<file path="src/rtl/tstate_seq_pkg.sv">
// tstate_seq_pkg: shared CPU timing types and constants for the T-state sequencer, decoder and microcode stages
package tstate_seq_pkg;
  localparam int T_MAX_DEFAULT = 7;
  typedef enum logic [1:0] {
    HALTED    = 2'd0,
    RUNNING   = 2'd1,
    STEP_HOLD = 2'd2
  } seq_state_e;
  function automatic logic [2:0] eff_last(input logic [2:0] last, input logic [2:0] t_max);
    return (last > t_max) ? t_max : last;
  endfunction
endpackage

</file>
<file path="src/rtl/tstate_seq_step_edge.sv">
// step_edge: rising-edge detector on the synchronous single-step request
module step_edge (
  input  logic clk,
  input  logic rst_n,
  input  logic d,
  output logic rise
);
  logic d_q;
  assign rise = d & ~d_q;
  // keep last cycle's request level so a held request fires only once
  always_ff @(posedge clk or negedge rst_n)
    if (!rst_n) d_q <= 1'b0;
    else d_q <= d;
endmodule

</file>
<file path="src/rtl/tstate_seq.sv">
// tstate_seq: T-state sequencer with wait stalls, early end, halt at instruction boundary and single-step
module tstate_seq
  import tstate_seq_pkg::*;
#(
  parameter int T_MAX = T_MAX_DEFAULT
) (
  input  logic       Clk,
  input  logic       nClr,
  input  logic       Run,
  input  logic       Halt,
  input  logic       Wait,
  input  logic       EndEarly,
  input  logic [2:0] Last,
  input  logic       StepMode,
  input  logic       StepReq,
  output logic [2:0] State,
  output logic       En,
  output logic       InstrDone,
  output logic       Busy
);
  seq_state_e fsm_q, fsm_d;
  logic [2:0] state_q, state_d;
  logic       done_q, done_d;
  logic       busy_q, busy_d;
  logic       halt_q, halt_d;
  logic       step_rise;
  logic [2:0] el;
  logic       term;
  logic       adv;

  step_edge u_step_edge (
    .clk  (Clk),
    .rst_n(nClr),
    .d    (StepReq),
    .rise (step_rise)
  );

  assign State     = state_q;
  assign En        = busy_q;
  assign Busy      = busy_q;
  assign InstrDone = done_q;

  // next-state: advance/wrap the T-state, latch halt requests, stop only at a terminal advance
  always_comb begin
    el      = eff_last(Last, 3'(T_MAX));
    term    = (state_q >= el) | EndEarly;
    adv     = ~Wait & ((fsm_q == RUNNING) | ((fsm_q == STEP_HOLD) & StepMode & step_rise));
    fsm_d   = fsm_q;
    state_d = state_q;
    done_d  = 1'b0;
    halt_d  = halt_q | Halt;
    if (fsm_q == HALTED) begin
      state_d = 3'd0;
      halt_d  = 1'b0;
      fsm_d   = (Run & ~Halt) ? RUNNING : HALTED;
    end else if ((fsm_q == STEP_HOLD) & ~StepMode) begin
      fsm_d = RUNNING;
    end else if (adv) begin
      state_d = term ? 3'd0 : 3'(state_q + 3'd1);
      done_d  = term;
      fsm_d   = (term & (halt_q | Halt)) ? HALTED : StepMode ? STEP_HOLD : RUNNING;
      halt_d  = (fsm_d == HALTED) ? 1'b0 : halt_d;
    end
    busy_d = fsm_d != HALTED;
  end

  // register FSM state and every output; reset abandons any instruction in flight
  always_ff @(posedge Clk or negedge nClr)
    if (!nClr) begin
      fsm_q   <= HALTED;
      state_q <= 3'd0;
      done_q  <= 1'b0;
      busy_q  <= 1'b0;
      halt_q  <= 1'b0;
    end else begin
      fsm_q   <= fsm_d;
      state_q <= state_d;
      done_q  <= done_d;
      busy_q  <= busy_d;
      halt_q  <= halt_d;
    end
endmodule

</file>
<file path="config.mk">
export PLATFORM = asap7
export DESIGN_NAME = tstate_seq
export DESIGN_NICKNAME = d
export VERILOG_FILES = /design/src/rtl/tstate_seq_pkg.sv /design/src/rtl/tstate_seq_step_edge.sv /design/src/rtl/tstate_seq.sv
export SDC_FILE = /design/constraint.sdc
export NUM_CORES = 1
export LEC_CHECK = 0
export BUFFER_PORTS_ARGS = -buffer_cell BUFx2_ASAP7_75t_R
export CORE_MARGIN = 0.75
export CORE_UTILIZATION = 45
export CORNER = TC
export DETAILED_ROUTE_END_ITERATION = 16
export HOLD_SLACK_MARGIN = 12.0
export MAX_ROUTING_LAYER = M5
export PLACE_DENSITY = 0.68
export SYNTH_ARGS = -nofsm -noshare
export SYNTH_HDL_FRONTEND = slang
export SYNTH_SLANG_ARGS = --single-unit
</file>
<file path="constraint.sdc">
# times in ps, capacitances in fF
create_clock -name Clk -period 530 [get_ports Clk]
set_input_delay 26.5 -clock Clk [delete_from_list [all_inputs] [get_ports Clk]]
set_output_delay 26.5 -clock Clk [all_outputs]
set_load 2 [all_outputs]
</file>
### After elaboration in Yosys (flattened, before gate mapping)

Index checks and enable logic that the tools add are counted.

| word-level totals | value |
|---|---|
| register bits after elaboration | 9 |
| bits in latches | 0 |
| bits in writable memories | 0 |
| bits in read-only memories | 0 |
| output and inout bits | 6 |
| memories | 0 |

| cells by class | value |
|---|---|
| add/subtract/negate cells | 1 |
| multiply operators | 0 |
| div/mod/pow operators | 0 |
| order comparisons | 1 |
| equality and inequality tests | 3 |
| shifts and indexed selects | 0 |
| muxes and demuxes | 17 |
| bitwise operators | 14 |
| reduce and logical (&&, ||, !) cells | 5 |

Operator list:

| operator | number |
|---|---|
| two-way mux 3 bit | 4 |
| two-way mux 2 bit | 5 |
| two-way mux 1 bit | 8 |
| AND 1 bit | 7 |
| logical NOT 2 bit | 2 |
| inverter 1 bit | 4 |
| nonzero test 2 bit | 2 |
| adder 3 x 1 -> 3 bit (second input constant) | 1 |
| greater-or-equal comparator 3 bit | 1 |
| bitwise OR 1 bit | 3 |
| equality test 2 x 1 -> 1 bit (second input constant) | 1 |
| equality test 2 bit (second input constant) | 1 |
| inequality test 2 bit (second input constant) | 1 |
| AND reduction 2 bit | 1 |

### Depth between registers and ports, before layout

| depth | value |
|---|---|
| word-level depth | 9 |
| mapped depth | 5 |
| depth with buffers taken out | 5 |

### By module

A second synthesis with hierarchy kept.

| unflattened totals | value |
|---|---|
| cell total of the unflattened synthesis | 55 |
| area total of the unflattened synthesis | 7.582 sq um |

Modules (own cells, without submodules):

| module | instances | cells each | area an instance (sq um) | seq. area each (sq um) |
|---|---|---|---|---|
| tstate_seq | 1 | 52 | 7.013 | 3.033 |
| step_edge | 1 | 3 | 0.569 | 0.379 |

### Least setup slack after synthesis

OpenSTA, ideal clock, no wires.

| timing path | value |
|---|---|
| path type | register to register |
| from | register fsm_q[1] |
| to | register fsm_q[0] |
| library setup time | 18.7 ps |
| arrival | 218.6 ps |
| required time | 511.3 ps |
| setup slack | 292.7 ps |
| cell stages (with the launch flop) | 6 |
| buffers on the path | 0 |
| clock period less this slack | 237.3 ps |
| path through | DFFASRHQNx1 > INVx1 > OR3x4 > NAND2x2 > OA211x2 > AO21x2 |

| between the ends | value |
|---|---|
| longest elaborated chain between the ends | 8 |

RTL lines:

| what | RTL line | text |
|---|---|---|
| start: declaration | tstate_seq.sv:21 | `seq_state_e fsm_q, fsm_d;` |
| start signal: assignment | tstate_seq.sv:76 | `fsm_q <= fsm_d;` |
| equality test 2 bit | tstate_seq.sv:47, tstate_seq.sv:56 |  |
| AND 1 bit (2 in a row) | tstate_seq.sv:47 | `adv = ~Wait & ((fsm_q == RUNNING) \| ((fsm_q == STEP_HOLD) & StepMode & step_rise));` |
| bitwise OR 1 bit | tstate_seq.sv:47 |  |
| AND 1 bit | tstate_seq.sv:47 |  |
| two-way mux 2 bit | tstate_seq.sv:58 | `end else if (adv) begin` |
| two-way mux 2 bit | tstate_seq.sv:56 | `end else if ((fsm_q == STEP_HOLD) & ~StepMode) begin` |
| two-way mux 2 bit * | tstate_seq.sv:52 | `if (fsm_q == HALTED) begin` |
| named net fsm_d[0] | tstate_seq.sv:21 |  |

The timed path passes the listed nets; every way through them passes the cells marked *.
A chain may end at the register's enable or synchronous reset.

### Final worst setup path

| timing path | value |
|---|---|
| from | register fsm_q[1] |
| to | register fsm_q[1] |

Same word-level chain as after synthesis.

==> flow_metrics.tcl <==
set metrics [dict create \
    maxCapViolations 0 \
    hold_violations 0 \
    yosysUniqueCellTypes 23 \
    cp_top_family "flip-flops" \
    clock-sinks 9 \
    die_width_um 5.63 \
    fin_ws_ps 279 \
    wl_um 130 \
    die_height_um 5.63 \
    max_stage_delay_ps 81 \
    cts_tree "built" \
    synth.most_common_cell "INVx1" \
    place_area_sq_um 9.99 \
    rr_worst_depth 5 \
    synthCells 55 \
    total_power_w 0.000101 \
    clkLatencyLatePin_ps 38 \
    die-area_sq_um 31.7 \
    dr.pass1.iters 2 \
    synthTopCellsByArea "DFFASRHQNx1, INVx1, AND2x2" \
    diodes 0 \
    critPathMaxFanout 6 \
    ff2ff_setup_slack_ps 279 \
    drt_iter0_markers 16 \
    path_class "reg -> reg" \
    viasPerCell 5.06 \
    drc 0 \
    dpl.hpwl_um 108 \
    tightestPinTransition_ps 61.1 \
    finalSetupViolations 0 \
    gp_congestion 0.573 \
    p_switching_w 0.0000379 \
    ir_drop_uv 2660 \
    grt_pass1_vias 585 \
    pwr-share-comb_pct 49.4 \
    numCtsBuffers 3 \
    max-clock-path-buffers 2 \
    ctsHoldBuffers 5 \
    drive_above_1_share_pct 50.6 \
    port_buffers 16 \
    io_pins 17 \
    route.m3.wl_um 66 \
    yosysTopAreaCell "DFFASRHQNx1" \
    worst_hold_slack_ps 14.1 \
    switching_share_pct 37.7 \
    p_seq_share_pct 36.2 \
    pwr_density_cell_nw_per_um2 9450 \
    post_drt_wl_per_cell_um 1.11 \
    yosysSeqAreaShare_pct 44.5 \
    cts.repair.resized 0 \
    relSlewSlack_pct 80.9 \
    critical_path_buf_inv_count 1 \
    worstPathCellList "INVx1, OR3x4, NAND2x2, OA211x2, AO21x2" \
    cp-start-kind "flop" \
    fin_worst_skew_ps 2.16 \
    yosys.area.top_type_share_pct 44.5 \
    nNetsFinal 99 \
    rsz0062_at_grt "false" \
    clkPwrFrac_pct 14.3 \
    wl_m2_um 41 \
    finalSetupTns_ps 0 \
    synth_commonest_cells "INVx1, DFFASRHQNx1, AND2x2" \
    worst_hold_path_type "in -> async" \
    htreeDepth 1 \
    status "complete, no violations" \
    synthFlopType "DFFASRHQNx1" \
    clk_pin_slew_worst_paths_ps 18 \
    slew_violations 0 \
    dr_total_vias 592 \
    row_count 15 \
    start_util_pct 46.1 \
    crit_arrival_ps 275 \
    max_freq_mhz 3980 \
    cts_setup_buffers 0 \
    postSynthRegisterBits 9 \
    yosys_warnings 1 \
    grt_max_degree 10 \
    grt-ovfl-total 0 \
    p_int_w 0.0000627 \
    grt.total_usage_pct 8.13 \
    area_delta_synth_final_pct 38.8 \
    grt_pass1_wl_um 225 \
    timing.rr.end "fsm_q[1]" \
    core_sq_um 16.6 \
    slowest_stage "DFFASRHQNx1" \
    finalCritPeriodShare_pct 47.4 \
    post-place-ws_ps 282 \
    synth.avg_cell_area_sq_um 0.139 \
    syn-cell-area_sq_um 7.67 \
    ys_async_sr_fraction_pct 100 \
    root_buffer "BUFx2" \
    p_leak_nw 7.06 \
    cp.required_ps 554 \
    fin_crit_ps 251 \
    route.m4.wl_um 16 \
    ant_nets 0 \
    r2r_start "fsm_q[1]" \
    finalInstanceArea_sq_um 10.6 \
    endpoint_kind "flop" \
]
[routing by layer]
layer | part of all wire [%] | track usage (%) | vias up
M1 | - | - | 230
M2 | 32 | 11.4 | 310
M3 | 51 | 13.0 | 41
M4 | 12 | 2.35 | 11
M5 | 4.6 | 3.82 | 0
M6 | 0 | - | 0
M7 | 0 | - | -
[cell families (layout without fill, tap and decap cells)]
logic type,Yosys count,in the layout,share of synthesized area [%]
and+or+nand+nor,15,15,19.2
DFF,9,9,44.5
AOI/OAI and AO/OA,14,14,21.9
other,1,9,0.570
buffers and inverters,13,37,7.79
xor gates and xnor gates,2,2,4.37
adders and majority gates,1,1,1.71
[worst max path at each step]
stage | start | endpoint | cells after the start
6_report | fsm_q[1] | fsm_q[1] | 5
2_1_floorplan | fsm_q[1] | fsm_q[0] | 5
3_5_place_dp | fsm_q[1] | fsm_q[1] | 5
4_1_cts | fsm_q[1] | fsm_q[1] | 5
5_1_grt | fsm_q[1] | fsm_q[0] | 5
3_3_place_gp | fsm_q[0] | fsm_q[0] | 5
[flip-flops by register name, summed over array words and instances (netlist names)]
signal           count
Busy                 1
InstrDone            1
State                3
fsm_q                2
halt_q               1
u_step_edge.d_q      1
[tightest hold or removal path: stages]
cell   delay (ps)
BUFx2          13
BUFx2          15
BUFx2          29
[per-stage QoR]
stage	utilization, %	std cells
after floorplan	-	63
after global placement	60.1	108
after detailed placement	60.1	108
after CTS	64.0	117
after global routing	64.0	117
final	64.0	117
[power by group through the flow]
stage / Combinational, W / Clock [W] / Sequential (W)
2_1_floorplan: 0.0000403 / 0 / 0.0000359
3_3_place_gp: 0.0000490 / 0 / 0.0000366
3_5_place_dp: 0.0000490 / 0 / 0.0000370
4_1_cts: 0.0000497 / 0.0000146 / 0.0000365
5_1_grt: 0.0000525 / 0.0000157 / 0.0000372
6_report: 0.0000497 / 0.0000144 / 0.0000364
[placed cells by master (no fill, tap or decap), drive strengths merged, types with 2 or more instances in the layout]
cell type and n:
AND3 3, TIEHI 9, XNOR2 2, AO21 5
OAI21 2, OR3 2, INV 12, OA21 3
BUF 25, NAND2 3, DFFASRHQN 9, AND2 5
[cell type report]
type	count	area (sq um)
fill	97	5.98
multi-input combinational	32	3.62
sequential	9	3.41
timing repair buffer	21	1.53
tap	30	0.875
inverter	12	0.525
tie	9	0.394
clock buffer	4	0.292
(Power assumes the default switching activity.)
